$ cat config.mk
export PLATFORM = asap7
export DESIGN_NAME = alu_seq
export DESIGN_NICKNAME = d
export VERILOG_FILES = /design/src/rtl/alu_seq.sv
export SDC_FILE = /design/constraint.sdc
export NUM_CORES = 1
export LEC_CHECK = 0
export BUFFER_PORTS_ARGS = -buffer_cell BUFx2_ASAP7_75t_R
export CORE_MARGIN = 2
export CORE_UTILIZATION = 55
export CORNER = TC
export DETAILED_ROUTE_END_ITERATION = 7
export PLACE_DENSITY = 0.85
export SYNTH_ARGS = -nofsm -noshare
export SYNTH_HDL_FRONTEND = slang
export SYNTH_SLANG_ARGS = --single-unit
$ cat constraint.sdc
# times in ps, capacitances in fF
create_clock -name clk -period 580 [get_ports clk]
set_clock_uncertainty 15 [all_clocks]
set_input_delay 58 -clock clk [delete_from_list [all_inputs] [get_ports clk]]
set_output_delay 58 -clock clk [all_outputs]
set_load 2 [all_outputs]
$ cat src/rtl/alu_seq.sv
// alu_seq: registered ALU with a start/busy/done handshake and a multi-cycle
// shift-add multiplier producing a double-width product.
//
// Ports:
//   clk        system clock, rising edge
//   rst        asynchronous active-high reset
//   start      request, sampled only while busy=0
//   op         operation code
//   a, b       operands, latched at the accepting edge
//   busy       multiplier in progress
//   done       one-cycle pulse, result and flags valid
//   result     result (low half of the product for MUL)
//   result_hi  high half of the product for MUL, 0 otherwise
//   flag_z     result == 0
//   flag_cy    carry / borrow / shift-out / MUL high half non-zero
//   flag_ov    signed overflow for add/sub-type ops
//   flag_p     even parity of result
//   flag_s     result MSB
module alu_seq #(
  parameter int unsigned WIDTH = 8
) (
  input  logic             clk,
  input  logic             rst,
  input  logic             start,
  input  logic [3:0]       op,
  input  logic [WIDTH-1:0] a,
  input  logic [WIDTH-1:0] b,
  output logic             busy,
  output logic             done,
  output logic [WIDTH-1:0] result,
  output logic [WIDTH-1:0] result_hi,
  output logic             flag_z,
  output logic             flag_cy,
  output logic             flag_ov,
  output logic             flag_p,
  output logic             flag_s
);

  localparam int unsigned CntW = $clog2(WIDTH + 1);

  localparam logic [3:0] OpNot = 4'd0;
  localparam logic [3:0] OpXor = 4'd1;
  localparam logic [3:0] OpOr  = 4'd2;
  localparam logic [3:0] OpAnd = 4'd3;
  localparam logic [3:0] OpSub = 4'd4;
  localparam logic [3:0] OpAdd = 4'd5;
  localparam logic [3:0] OpRr  = 4'd6;
  localparam logic [3:0] OpRl  = 4'd7;
  localparam logic [3:0] OpDec = 4'd8;
  localparam logic [3:0] OpInc = 4'd9;
  localparam logic [3:0] OpAdc = 4'd10;
  localparam logic [3:0] OpSbb = 4'd11;
  localparam logic [3:0] OpMul = 4'd12;

  typedef enum logic [0:0] {StIdle, StMul} state_e;

  state_e               state_q, state_d;
  logic [CntW-1:0]      cnt_q, cnt_d;
  logic [WIDTH-1:0]     mcand_q, mcand_d;
  logic [2*WIDTH-1:0]   prod_q, prod_d;
  logic [WIDTH-1:0]     result_q, result_d;
  logic [WIDTH-1:0]     result_hi_q, result_hi_d;
  logic                 done_q, done_d;
  logic                 z_q, z_d, cy_q, cy_d, ov_q, ov_d, p_q, p_d, s_q, s_d;

  // Single-cycle datapath
  logic [WIDTH:0]       ext_a, ext_b, ext_one, ext_cin, wide;
  logic [WIDTH-1:0]     alu_res;
  logic                 alu_cy, alu_ov;

  // Multiplier step: conditionally add the multiplicand into the high half,
  // then shift the whole {carry, hi, lo} right by one.
  logic [WIDTH:0]       step_sum;
  logic [2*WIDTH-1:0]   prod_step;

  function automatic logic add_ov(input logic x, input logic y, input logic r);
    return (x == y) && (r != x);
  endfunction

  function automatic logic sub_ov(input logic x, input logic y, input logic r);
    return (x != y) && (r != x);
  endfunction

  assign ext_a   = {1'b0, a};
  assign ext_b   = {1'b0, b};
  assign ext_one = {{WIDTH{1'b0}}, 1'b1};
  assign ext_cin = {{WIDTH{1'b0}}, cy_q};

  always_comb begin
    wide    = '0;
    alu_res = a;
    alu_cy  = cy_q;  // logic and reserved ops keep the previous carry
    alu_ov  = 1'b0;
    unique case (op)
      OpNot: alu_res = ~a;
      OpXor: alu_res = a ^ b;
      OpOr:  alu_res = a | b;
      OpAnd: alu_res = a & b;
      OpSub: begin
        wide    = ext_a - ext_b;
        alu_res = wide[WIDTH-1:0];
        alu_cy  = wide[WIDTH];
        alu_ov  = sub_ov(a[WIDTH-1], b[WIDTH-1], wide[WIDTH-1]);
      end
      OpAdd: begin
        wide    = ext_a + ext_b;
        alu_res = wide[WIDTH-1:0];
        alu_cy  = wide[WIDTH];
        alu_ov  = add_ov(a[WIDTH-1], b[WIDTH-1], wide[WIDTH-1]);
      end
      OpRr: begin
        alu_res = {1'b0, a[WIDTH-1:1]};
        alu_cy  = a[0];
      end
      OpRl: begin
        alu_res = {a[WIDTH-2:0], 1'b0};
        alu_cy  = a[WIDTH-1];
      end
      OpDec: begin
        wide    = ext_a - ext_one;
        alu_res = wide[WIDTH-1:0];
        alu_cy  = wide[WIDTH];
        alu_ov  = sub_ov(a[WIDTH-1], 1'b0, wide[WIDTH-1]);
      end
      OpInc: begin
        wide    = ext_a + ext_one;
        alu_res = wide[WIDTH-1:0];
        alu_cy  = wide[WIDTH];
        alu_ov  = add_ov(a[WIDTH-1], 1'b0, wide[WIDTH-1]);
      end
      OpAdc: begin
        wide    = ext_a + ext_b + ext_cin;
        alu_res = wide[WIDTH-1:0];
        alu_cy  = wide[WIDTH];
        alu_ov  = add_ov(a[WIDTH-1], b[WIDTH-1], wide[WIDTH-1]);
      end
      OpSbb: begin
        // Bit WIDTH of the (WIDTH+1)-bit difference is set exactly when b+cy > a
        wide    = ext_a - ext_b - ext_cin;
        alu_res = wide[WIDTH-1:0];
        alu_cy  = wide[WIDTH];
        alu_ov  = sub_ov(a[WIDTH-1], b[WIDTH-1], wide[WIDTH-1]);
      end
      default: alu_res = a;
    endcase
  end

  assign step_sum  = {1'b0, prod_q[2*WIDTH-1:WIDTH]} +
                     (prod_q[0] ? {1'b0, mcand_q} : {(WIDTH + 1){1'b0}});
  assign prod_step = {step_sum, prod_q[WIDTH-1:1]};

  always_comb begin
    state_d     = state_q;
    cnt_d       = cnt_q;
    mcand_d     = mcand_q;
    prod_d      = prod_q;
    result_d    = result_q;
    result_hi_d = result_hi_q;
    done_d      = 1'b0;
    cy_d        = cy_q;
    ov_d        = ov_q;
    z_d         = z_q;
    p_d         = p_q;
    s_d         = s_q;
    unique case (state_q)
      StIdle: begin
        if (start) begin
          if (op == OpMul) begin
            state_d = StMul;
            cnt_d   = CntW'(WIDTH);
            mcand_d = a;
            prod_d  = {{WIDTH{1'b0}}, b};
          end else begin
            done_d      = 1'b1;
            result_d    = alu_res;
            result_hi_d = '0;
            cy_d        = alu_cy;
            ov_d        = alu_ov;
          end
        end
      end
      StMul: begin
        prod_d = prod_step;
        cnt_d  = cnt_q - CntW'(1);
        if (cnt_q == CntW'(1)) begin
          state_d     = StIdle;
          done_d      = 1'b1;
          result_d    = prod_step[WIDTH-1:0];
          result_hi_d = prod_step[2*WIDTH-1:WIDTH];
          cy_d        = |prod_step[2*WIDTH-1:WIDTH];
          ov_d        = 1'b0;
        end
      end
    endcase
    // z/p/s follow the final (low-half) result whenever one is delivered
    if (done_d) begin
      z_d = (result_d == '0);
      p_d = ~^result_d;
      s_d = result_d[WIDTH-1];
    end
  end

  always_ff @(posedge clk or posedge rst) begin
    if (rst) begin
      state_q     <= StIdle;
      cnt_q       <= '0;
      mcand_q     <= '0;
      prod_q      <= '0;
      result_q    <= '0;
      result_hi_q <= '0;
      done_q      <= 1'b0;
      z_q         <= 1'b0;
      cy_q        <= 1'b0;
      ov_q        <= 1'b0;
      p_q         <= 1'b0;
      s_q         <= 1'b0;
    end else begin
      state_q     <= state_d;
      cnt_q       <= cnt_d;
      mcand_q     <= mcand_d;
      prod_q      <= prod_d;
      result_q    <= result_d;
      result_hi_q <= result_hi_d;
      done_q      <= done_d;
      z_q         <= z_d;
      cy_q        <= cy_d;
      ov_q        <= ov_d;
      p_q         <= p_d;
      s_q         <= s_d;
    end
  end

  assign busy      = (state_q == StMul);
  assign done      = done_q;
  assign result    = result_q;
  assign result_hi = result_hi_q;
  assign flag_z    = z_q;
  assign flag_cy   = cy_q;
  assign flag_ov   = ov_q;
  assign flag_p    = p_q;
  assign flag_s    = s_q;

endmodule
== Word level (Yosys, flattened, before mapping) ==
Index checks and enable logic that the tools add are counted.

* Register bits after elaboration: 51
* Bits in latches: 0
* Memory bits (writable): 0
* Memory bits (read-only): 0
* Input port bits: 23
* Output and inout port bits: 23
* Word-level logic and storage cells: 100
* Memories: 0

* $add $sub $neg: 8
* Multiply operators: 0
* Div/mod/pow operators: 0
* Order comparisons: 0
* Eq/ne operators: 26
* Shift operators: 0
* Muxes and demuxes: 34
* Bitwise operators: 6
* Reductions and logical operators: 14

{| class="wikitable"
|+ Operator list
! kind !! count
|-
| case mux 8 bit (12 select lines) || 1
|-
| two-way mux 8 bit || 7
|-
| two-way mux 16 bit || 2
|-
| case mux 16 bit (2 select lines) || 1
|-
| case mux 8 bit (2 select lines) || 2
|-
| equality test 4 bit, second input constant || 5
|-
| adder 8 x 8 -> 9 bit || 2
|-
| equality test 4 x 3 -> 1 bit, second input constant || 4
|-
| two-way mux 1 bit || 12
|-
| adder 8 x 1 -> 9 bit, second input constant || 1
|-
| adder 9 x 1 -> 9 bit || 1
|-
| inequality test 9 x 1 -> 1 bit, second input constant || 1
|-
| subtractor 8 x 1 -> 9 bit, second input constant || 1
|-
| subtractor 8 x 8 -> 9 bit || 1
|-
| subtractor 9 x 1 -> 9 bit || 1
|-
| bitwise AND 8 bit || 1
|-
| equality test 4 x 1 -> 1 bit, second input constant || 2
|-
| equality test 4 x 2 -> 1 bit, second input constant || 2
|-
| zero test 8 bit || 1
|-
| two-way mux 4 bit || 2
|-
| NOT 8 bit || 1
|-
| bitwise OR 8 bit || 1
|-
| case mux 1 bit (2 select lines) || 4
|-
| case mux 1 bit (8 select lines) || 1
|-
| other kinds (16) || 31
|}

== Longest topological paths before layout ==
Gate-level depths: netlist (run 1).

* Word-level depth: 8
* Depth in mapped cells: 19
* Mapped depth without buffers: 17

== Least setup slack after synthesis (run 1) ==
Ideal clock, no wire load.

* Path type: input-to-reg
* From: input port a[0]
* To: register p_q (netlist: flag_p)
* Arrival time: 588.2 ps
* Data required time: 556.3 ps
* Setup slack: -32.0 ps
* Cell stages on the path: 16
* Path buffers: 2
* Cells stage by stage: BUFx6f -> BUFx2 -> AND2x2 -> FAx1 -> INVx1 -> FAx1 -> OR3x1 -> AO221x1 -> OR3x2 -> OA211x2 -> OR4x1 -> AND4x1 -> AND2x4 -> AND3x1 -> OR4x1 -> OR3x1

* Word-level cells in the longest chain between the ends: 7
* Elaborated cells on any way between the ends: 15

{| class="wikitable"
|+ RTL lines
! what !! line !! source
|-
| start: declaration || 26 || <nowiki>input logic [WIDTH-1:0] a,</nowiki>
|-
| subtractor 8 x 8 -> 9 bit / adder 8 x 8 -> 9 bit (equally long branches) || n/a ||
|-
| subtractor 9 x 1 -> 9 bit / adder 9 x 1 -> 9 bit (equally long branches) || 139, 132 ||
|-
| case mux 8 bit (12 select lines) (*) || 94 || <nowiki>unique case (op)</nowiki>
|-
| two-way mux 8 bit (*) || 168 || <nowiki>if (op == OpMul) begin</nowiki>
|-
| two-way mux 8 bit (*) || 167 || <nowiki>if (start) begin</nowiki>
|-
| case mux 8 bit (2 select lines) (*) || 165 || <nowiki>unique case (state_q)</nowiki>
|-
| XNOR reduction 8 bit (*) || 198 || <nowiki>p_d = ~^result_d;</nowiki>
|-
| end signal: assignment || 228 || <nowiki>p_q <= p_d;</nowiki>
|-
| end: declaration || 64 || <nowiki>logic z_q, z_d, cy_q, cy_d, ov_q, ov_d, p_q, p_d, s_q, s_d;</nowiki>
|}

Mark *: on every way between the ends. The rest lies on a longest branch, timed or not.
A chain may end at the register's enable or synchronous reset.

== Worst setup path after layout (run 1) ==
* From: register prod_q[0]
* To: register cy_q (netlist: flag_cy)

* Word-level cells in the longest chain between the ends: 5

{| class="wikitable"
|+ RTL lines
! what !! line !! source
|-
| start: declaration || 60 || <nowiki>logic [2*WIDTH-1:0] prod_q, prod_d;</nowiki>
|-
| start signal: assignment || 221 || <nowiki>prod_q <= prod_d;</nowiki>
|-
| two-way mux 8 bit || 149 || <nowiki>(prod_q[0] ? {1'b0, mcand_q} : {(WIDTH + 1){1'b0}});</nowiki>
|-
| adder 8 x 8 -> 9 bit || 148 || <nowiki>assign step_sum = {1'b0, prod_q[2*WIDTH-1:WIDTH]} +</nowiki>
|-
| OR reduction 8 bit || 190 || <nowiki>cy_d = |prod_step[2*WIDTH-1:WIDTH];</nowiki>
|-
| two-way mux 1 bit || 185 || <nowiki>if (cnt_q == CntW'(1)) begin</nowiki>
|-
| case mux 1 bit (2 select lines) || 165 ||
|-
| end signal: assignment || 226 || <nowiki>cy_q <= cy_d;</nowiki>
|-
| end: declaration || 64 ||
|}

No other way between the ends. The select of a mux whose other input is x is not followed.

==> results of run 1 <==
## kinds of logic (layout without fill, tap and decap cells)
family          after synthesis  after routing  synth area share (%)
compound gates              187            187                  28.0
buf+inv                     120            147                  9.17
xor+xnor                     40             40                  8.15
flops                        51             51                  24.3
simple gates                221            221                  26.2
fa+ha+maj                    20             20                  4.12
other cells                   1             51                0.0549
## per-stage QoR
stage / hold slack [ps] / power, uW
global placement: 41.5 / 647
CTS: 20.6 / 712
floorplan: 39.8 / 587
global route: 20.9 / 739
finish: 23.3 / 714
detailed placement: 41.7 / 656
## layer usage
metal	track usage, %	vias up	wire [um]
M1	-	2345	-
M2	19.7	3476	628
M3	17.7	563	946
M4	2.01	29	272
M5	1.53	4	34
M6	0	2	1
M7	0.131	-	2
## final timing paths
check	cells past startpoint	endpoint	slack [ps]	start
min in group clk	2	mcand_q[7]	24	a[7]
max in group asynchronous	2	prod_q[12]	472	rst
setup / recovery	13	flag_cy	40	prod_q[0]
setup reg to reg	13	flag_cy	40	prod_q[0]
hold reg to reg	1	result_hi[0]	41	result_hi[0]
hold / removal	2	flag_p	23	rst
## state kept, by name, indices dropped and copies added, names as in the netlist
signal     count
done           1
flag_ov        1
mcand_q        8
flag_z         1
result_hi      8
result         8
cnt_q          4
prod_q        16
flag_cy        1
busy           1
flag_p         1
flag_s         1
## power by group through the flow
| stage | registers, uW | logic [uW] | clock network (uW) |
|---|---|---|---|
| after floorplan | 199 | 388 | 0 |
| after global placement | 209 | 438 | 0 |
| after detailed placement | 210 | 446 | 0 |
| after CTS | 207 | 447 | 59.0 |
| after global routing | 210 | 467 | 62.4 |
| final | 207 | 448 | 58.8 |
## critical path, stage by stage, from the launching register on
cell	delay (ps)
DFFASRHQNx1	96
OR3x1	39
INVx1	15
FAx1	25
FAx1	37
FAx1	34
FAx1	37
FAx1	37
INVx1	22
FAx1	56
AND4x1	38
AND4x1	35
NOR2x1	14
OA33x2	38
## layout make-up
class | instances | area, um2 | share of cell area [%]
Multi-Input combinational cell | 468 | 53.0 | 61.3
Sequential cell | 51 | 19.3 | 22.4
Timing Repair Buffer | 67 | 5.21 | 6.02
Inverter | 72 | 3.30 | 3.81
Tap cell | 86 | 2.51 | 2.90
Tie cell | 51 | 2.23 | 2.58
Clock buffer | 6 | 0.685 | 0.793
Clock inverter | 2 | 0.190 | 0.219
## cells in the mapped netlist, types with 5 or more instances
cell,n
INVx1,65
DFFASRHQNx1,51
AO21x1,44
NAND2x1,41
AND3x1,34
BUFx2,34
OR3x1,32
AND2x2,29
XNOR2x2,27
OA21x2,26
OA211x2,21
OAI21x1,21
NOR2x1,20
OR4x1,16
AOI21x1,15
OR2x2,14
AND4x1,13
AO221x1,12
MAJx2,11
AO32x1,10
OAI22x1,10
FAx1,9
XOR2x2,8
AOI211x1,6
BUFx3,6
NOR3x1,6
BUFx4f,5
INVx2,5
XNOR2x1,5
==> flow_summary.toml, run 1 <==
[drt]
vias = 6419
wl_mm = 1.89
vias_per_cell = 7.99
drt_pass1_iterations = 4
final_antenna_net_count = 0
route.detailed.drc = 0
avgRoutedWirePerCell_um = 2.35
drt_iter0_drc = 169

[clocking]
cts.sinks = 51
cts_max_path_buffers = 2
cts-resized-gates = 0
root_buffer = "BUFx4"
clk_pin_slew_worst_paths_ps = 30
clk_latency_ps = 60
postCtsSetupBuffers = 0
ctsHtreeMaxLevel = 2
cts_tree = "done"
holdBufCountCts = 0
cts_buffers = 5

[min_path]
hp-class = "primary input to asynchronous set/reset pin"

[synthesis]
synth_top_area_share_pct = 24.3
synth_cells = 640
yosysTopAreaCell = "DFFASRHQNx1"
netlist_area_um2 = 79.6
synth_warnings = 1
synth_area_leaders = "DFFASRHQNx1 24%, XNOR2x2 5.4%, AO21x1 4.8%"
synth_cell_types = 47
synthArstFlopShare_pct = 100
synth-seq-cells = 51
ys_seq_area_share_pct = 24.3
synth_ff_type = "DFFASRHQNx1"
synth.avg_cell_area_um2 = 0.124

[run]
drv_cap = 0

[timing]
finalCritPeriodShare_pct = 93.1
period_minus_slack_ps = 540
fin_ws_ps = 40.0
rsz0062_at_grt = "false"
slew_viol_final = 0
timing.setup.tns_ps = 0
worst_pin_slew_ps = 229
relSlewSlack_pct = 28.3
setup_violations = 0
hold_viol_final = 0
max_freq_ghz = 1.85

[cells_and_area]
final-instance-count-excl-fill = 803
fin_nets = 748
layout_common_cells = "64 x INVx1, 51 x DFFASRHQNx1, 51 x TIEHIx1"
syn_to_final_growth_pct = 8.57
num_antenna_cells = 0
finish.instance_area_um2 = 86.5
final_util_pct = 62.4
fillerInstances = 757
layout_commonest_cell = "INVx1"
drive_above_1_share_pct = 33.3

[setup_path]
worstPathRequired_ps = 623
endpoint_kind = "flip-flop"
start_kind = "flip-flop"
cp_data_arrival_time_ps = 583
path_max_fanout = 10
path_class = "flip-flop to flip-flop"

[place]
portBuffers = 45
dpl_cell_area_um2 = 85.6
dp.final_hpwl_mm = 1.51
pre_cts_ws_ps = 7.90
placedCellCount = 795
routabilityCongestion = 0.605

[power_and_ir_drop]
power_density_nw_per_um2 = 8260
p_seq_share_pct = 29.0
clkPwrFrac_pct = 8.2
p_sw_uw = 320
p_comb_share_pct = 62.8
swShare_pct = 44.8
p_leak_uw = 0.0604
ir_drop_v = 0.00294
p_int_uw = 394

[floorplanning]
placementRows = 43
dieArea_um2 = 257
io_pins = 46
dieWidth_um = 16.0
coreArea_um2 = 139
die_h_um = 16.0
start_util_pct = 57.5

[status]
outcome = "finished clean"

[global_route]
gr-total-overflow = 0
grt_pass1_vias = 5730
grt_max_degree = 52
grt_pass1_wl_mm = 2.95
grtUsageTotal_pct = 8.50
Note: power is estimated with default switching activity, not from simulation.
==> run 2, diff against run 1 <==
ABC_AREA = 1   (was not set)
GPL_TIMING_DRIVEN = 0   (was not set)
PLACE_DENSITY = 0.84   (was 0.85)
REMOVE_ABC_BUFFERS = 1   (was not set)
==> run 2 against run 1 <==
Area after synthesis grew 8.1%. Critical path type unchanged. Wire length shrank 4.1%. Combinational power shrank 8.0%. Sequential cell count is the same. Register-to-register slack lost 12 ps. Sequential share of layout area shrank 1.8 points. Die area grew 6.1%. Largest cell class unchanged. Design area grew 9.0%. Non-clock buffer count shrank 14. Hold slack lost 17 ps. Cell count grew 14%.
==> flow_summary.toml, run 2 <==
[drt]
wl_m3_um = 849
vias = 6321
drt_pass1_iterations = 4
avgRoutedWirePerCell_um = 1.97
wl_m2_um = 682
route.m4.wl_um = 224
top_layer = "M5"
drt_iter0_drc = 130
wl_mm = 1.81
final_antenna_net_count = 0
route.detailed.drc = 0
vias_per_cell = 6.89

[clocking]
root_buffer = "BUFx4"
cts.sinks = 51
cts_buffers = 5
cts_max_path_buffers = 2
clk_latency_ps = 61
clk_pin_slew_worst_paths_ps = 31
cts_tree = "done"
ctsHtreeMaxLevel = 2

[setup_path]
r2r_cells = 15
slowest_stage = "INVx1"
path_class = "flip-flop to flip-flop"
critical-path-top-delay-family = "simple AND/OR/NAND/NOR gates"
path_max_fanout = 16
crit_end = "flag_p"
worstPathCellList = "AND2x2 -> AND3x1 -> AND2x2 -> NOR2x1 -> INVx1 -> OAI21x1 -> AOI21x1 -> INVx2 -> NAND3x1 -> NAND2x1 -> AOI21x1 -> NOR2x1 -> XOR2x2 -> XOR2x1 -> OAI21x1"
endpoint_kind = "flip-flop"
critical_path_depth = 15
rr_startpoint = "cnt_q[1]"
worstPathRequired_ps = 604
cp_data_arrival_time_ps = 575
start_kind = "flip-flop"
r2r-end = "flag_p"
startpoint = "cnt_q[1]"
slowest_delay_ps = 79
path_buf_inv = 2
reg2reg_slack_ps = 28

[power_and_ir_drop]
p_leak_uw = 0.0643
p_comb_share_pct = 62.8
finalPower_uw = 656
p_int_uw = 350
p_sw_uw = 307
clkPwrFrac_pct = 8.8
power_density_nw_per_um2 = 6970
ir_drop_v = 0.00221
swShare_pct = 46.7
p_seq_share_pct = 28.4

[synthesis]
synth-seq-cells = 51
synth_area_leaders = "DFFASRHQNx1 22%, NOR2x1 11%, NAND2x1 10%"
synth.avg_cell_area_um2 = 0.117
ys_seq_area_share_pct = 22.5
yosysTopAreaCell = "DFFASRHQNx1"
synth_cell_types = 44
synth_warnings = 1
synthArstFlopShare_pct = 100
synth.top_cells.by_count = "112 x INVx1, 110 x NOR2x1, 102 x NAND2x1"
synth_ff_type = "DFFASRHQNx1"
netlist_area_um2 = 86.1
yosysMostFrequentCell = "INVx1"
synth_cells = 737
synth_top_area_share_pct = 22.5

[place]
portBuffers = 45
dp.final_hpwl_mm = 1.52
dpl_cell_area_um2 = 92.8
routabilityCongestion = 0.612

[timing]
setup_violations = 0
rsz0062_at_grt = "false"
slew_viol_final = 0
max_freq_ghz = 1.81
finalCritPeriodShare_pct = 95.1
hold_viol_final = 0
period_minus_slack_ps = 552
worst_pin_slew_ps = 193
relSlewSlack_pct = 39.8

[cells_and_area]
fillerInstances = 821
regMostFlops = "prod_q"
largest_reg_flops = 16
layout_common_cells = "110 x INVx1, 110 x NOR2x1, 102 x NAND2x1"
syn_to_final_growth_pct = 9.41
fin_nets = 859
finish.instance_area_um2 = 94.2
drive_above_1_share_pct = 20.3
num_antenna_cells = 0

[floorplanning]
dieArea_um2 = 273
placementRows = 45
coreArea_um2 = 151
die_h_um = 16.5
dieWidth_um = 16.5
io_pins = 46
start_util_pct = 57.1

[global_route]
grt_pass1_wl_mm = 2.88
grtUsageTotal_pct = 8.14
grt_pass1_vias = 5731
grt_max_degree = 26
gr-total-overflow = 0

[min_path]
hp-class = "primary input to asynchronous set/reset pin"

[run]
drv_cap = 0

[status]
outcome = "finished clean"
## run 2: cell types whose count changed after synthesis, moves of 18 or more
cell	change
NOR2x1	+90
AOI21x1	+20
OR3x1	-28
OAI21x1	+20
BUFx2	-22
NAND3x1	+27
OA211x2	-18
NAND2x1	+61
XNOR2x2	-21
INVx1	+47
## run 2: routing by layer
layer	GRT usage [%]	vias to the layer above
M1	-	2475
M4	1.39	36
M7	0	-
M2	20.2	3416
M3	16.0	394
M6	0	0
M5	1.86	0
## run 2: worst reg2reg max path: cells and delay by family (launching register included)
kind	cells	stage delay [ps]
AOI/OAI and AO/OA	4	82
xor gates and xnor gates	2	55
buffers and inverters	2	103
and+or+nand+nor	7	203
DFF	1	71
## run 2: kinds of logic (layout without fill, tap and decap cells)
| group | after synthesis | in the layout | synth area share [%] |
|---|---|---|---|
| compound gates | 176 | 176 | 23.0 |
| xor+xnor | 27 | 27 | 5.06 |
| fa+ha+maj | 11 | 11 | 2.44 |
| buf+inv | 144 | 185 | 8.74 |
| flops | 51 | 51 | 22.5 |
| other cells | 1 | 51 | 0.0508 |
| simple gates | 327 | 327 | 38.2 |
## run 2: metrics by stage
| step | util, % | setup WS (ps) | hold slack (ps) | TNS (ps) | cells |
|---|---|---|---|---|---|
| after global routing | 62.4 | 7.87 | 8.28 | 0 | 918 |
| after detailed placement | 61.5 | -78.3 | 41.9 | -92.9 | 904 |
| after global placement | 61.2 | -78.4 | 41.8 | -91.2 | 902 |
| after CTS | 62.3 | 17.5 | 8.31 | 0 | 915 |
| final | 62.4 | 28.5 | 6.52 | 0 | 918 |
| after floorplan | - | -5.53 | 39.7 | -5.53 | 767 |
## run 2: area by class of cell
cell class                 count  area, um2  share of cell area, %
clock buffer                   6      0.685                  0.727
clock inverter                 2      0.190                  0.201
inverter                     124       5.69                   6.04
multi-input combinational    541       59.2                   62.8
sequential                    51       19.3                   20.5
tap                           90       2.62                   2.79
tie                           51       2.23                   2.37
timing repair buffer          53       4.26                   4.52
## run 2: worst min-delay path by stage
stage / slack (ps) / to / depth (start not counted)
after floorplan: 40 / flag_ov / 1
final: 7 / result_hi[0] / 3
after global routing: 8 / prod_q[0] / 2
after global placement: 42 / flag_ov / 1
after detailed placement: 42 / flag_ov / 1
after CTS: 8 / result_hi[0] / 3
## run 2: what timing repair did
action / 4_1_cts / 5_1_grt
resized for setup: 1 / 0
setup endpoints to repair: 2 / 1
hold buffers: 1 / 0
hold endpoints to repair: 15 / 0
pin swaps: 0 / 1
setup buffers: 2 / 3
## run 2: power by group through the flow
stage / registers (uW) / clock network [uW] / logic, uW
2_1_floorplan: 189 / 0 / 337
3_3_place_gp: 194 / 0 / 397
3_5_place_dp: 194 / 0 / 403
4_1_cts: 187 / 57.6 / 412
5_1_grt: 189 / 60.5 / 434
6_report: 187 / 57.5 / 412
==> run 3, diff against run 2 <==
CORE_UTILIZATION = 30   (was 55)
GPL_ROUTABILITY_DRIVEN = 0   (was not set)
HOLD_SLACK_MARGIN = 12.0   (was not set)
PLACE_DENSITY = 0.55   (was 0.84)
==> run 3 against run 2 <==
Sequential share of layout area down 0.27 points. Highest routed layer unchanged. Die area up 61%. Critical path depth up 5. Critical path type is now primary input to flip-flop.
==> flow_summary.toml, run 3 (synthesis results as in run 2) <==
[status]
outcome = "finished clean"

[timing]
finalCritPeriodShare_pct = 95.6
hold_viol_final = 0
max_freq_ghz = 1.80
worst_pin_slew_ps = 199
fin_ws_ps = 25.3
relSlewSlack_pct = 37.9
hold_ws_ps = 12.7
rsz0062_at_grt = "false"
timing.setup.tns_ps = 0
period_minus_slack_ps = 555
slew_viol_final = 0
setup_violations = 0

[floorplanning]
io_pins = 46
die_h_um = 20.9
coreArea_um2 = 282
placementRows = 62
dieArea_um2 = 439
start_util_pct = 30.5
dieWidth_um = 20.9

[drt]
vias = 6356
wl_mm = 2.13
route.detailed.drc = 0
drt_iter0_drc = 138
vias_per_cell = 6.66
final_antenna_net_count = 0
avgRoutedWirePerCell_um = 2.23
drt_pass1_iterations = 3

[clocking]
cts_buffers = 5
root_buffer = "BUFx4"
cts_tree = "done"
clk_pin_slew_worst_paths_ps = 29
ctsHtreeMaxLevel = 2
cts.sinks = 51
clk_latency_ps = 60
cts_max_path_buffers = 2

[cells_and_area]
regMostFlops = "prod_q"
multiInputGateArea_um2 = 59.2
layout_common_cells = "110 x NOR2x1, 109 x INVx1, 102 x NAND2x1"
fillerInstances = 1426
fin_nets = 861
syn_to_final_growth_pct = 10.9
largest_reg_flops = 16
layout_commonest_cell = "NOR2x1"
regArea_um2 = 19.3
drive_above_1_share_pct = 20.6
num_antenna_cells = 0

[setup_path]
reg2reg_slack_ps = 36
path_class = "primary input to flip-flop"
worstPathRequired_ps = 604
cp_data_arrival_time_ps = 578
r2r-end = "flag_p"
start_kind = "primary input"
rr_startpoint = "busy"
endpoint_kind = "flip-flop"
r2r_cells = 14
path_max_fanout = 12

[global_route]
grt_pass1_wl_mm = 3.22
grt_pass1_vias = 5662
use_m4_pct = 1.01
grtUsageTotal_pct = 5.83
grt-busiest-layer = "M2"
grt_use_m3_pct = 11.2
grt_use_m2_pct = 15.0
gr-total-overflow = 0
grt_max_degree = 30

[min_path]
min_path_cells = 2
min_from = "b[6]"
worstHoldEndpoint = "prod_q[6]"
hp-class = "primary input to flip-flop"

[power_and_ir_drop]
power_density_nw_per_um2 = 6990
ir_drop_v = 0.00221
p_leak_uw = 0.0647

[place]
portBuffers = 45
pre_cts_ws_ps = -110
dp.final_hpwl_mm = 1.76

[run]
drv_cap = 0
## run 3: cell type report
cell class / instances / share of cell area, %
timing repair buffer: 55 / 4.57
sequential: 51 / 20.2
clock inverter: 1 / 0.122
clock buffer: 7 / 0.962
tap: 124 / 3.79
tie: 51 / 2.34
inverter: 124 / 5.97
multi-input combinational: 541 / 62.0
## run 3: worst max path at each step
stage / start / endpoint / slack [ps] / cells past startpoint
after floorplan: busy / flag_p / -6 / 14
after global placement: busy / flag_p / -105 / 14
after detailed placement: busy / flag_p / -110 / 14
after CTS: a[0] / flag_p / 3 / 18
after global routing: a[0] / flag_p / 8 / 20
final: a[0] / flag_p / 25 / 20
## run 3: layer usage
layer,vias to the layer above,wire length (um)
M2,3581,948
M1,2479,-
M5,0,35
M7,-,0
M3,270,988
M4,26,153
M6,0,0
## run 3: critical path: stages
cell and delay [ps]:
BUFx2 37, AND2x2 40, FAx1 31, INVx1 24, FAx1 49, INVx1 43, NOR2x1 31, NOR2x2 25
INVx4 13, NAND2x2 13, NOR2x2 18, NAND2x1 16, NAND2x1 18, NAND3x1 15, OAI21x1 21, NAND2x2 14
XOR2x2 35, XOR2x2 28, XOR2x1 26, OAI21x1 13
## run 3: power by group
part,switching [uW],leakage (uW),internal [uW],total (uW)
Sequential,29.0,0.00834,158,186
Combinational,246,0.0550,169,415
Clock,35.2,0.00136,31.4,66.6
Total,310,0.0647,358,668
## run 3: what timing repair did
| action | 4_1_cts | 5_1_grt |
|---|---|---|
| hold endpoints to repair | 23 | 0 |
| endpoints found under the setup margin | 2 | 1 |
| pin swaps | 0 | 1 |
| hold buffers | 2 | 0 |
| setup buffers | 2 | 5 |
| gates resized for setup | 2 | 0 |
## run 3: stage by stage
step / cell area (um2) / utilization, % / power (uW) / std cells
2_1_floorplan: 86.4 / - / 526 / 767
3_3_place_gp: 93.3 / 33.1 / 600 / 936
3_5_place_dp: 93.7 / 33.2 / 603 / 937
4_1_cts: 95.0 / 33.7 / 672 / 949
5_1_grt: 95.5 / 33.9 / 700 / 954
6_report: 95.5 / 33.9 / 668 / 954
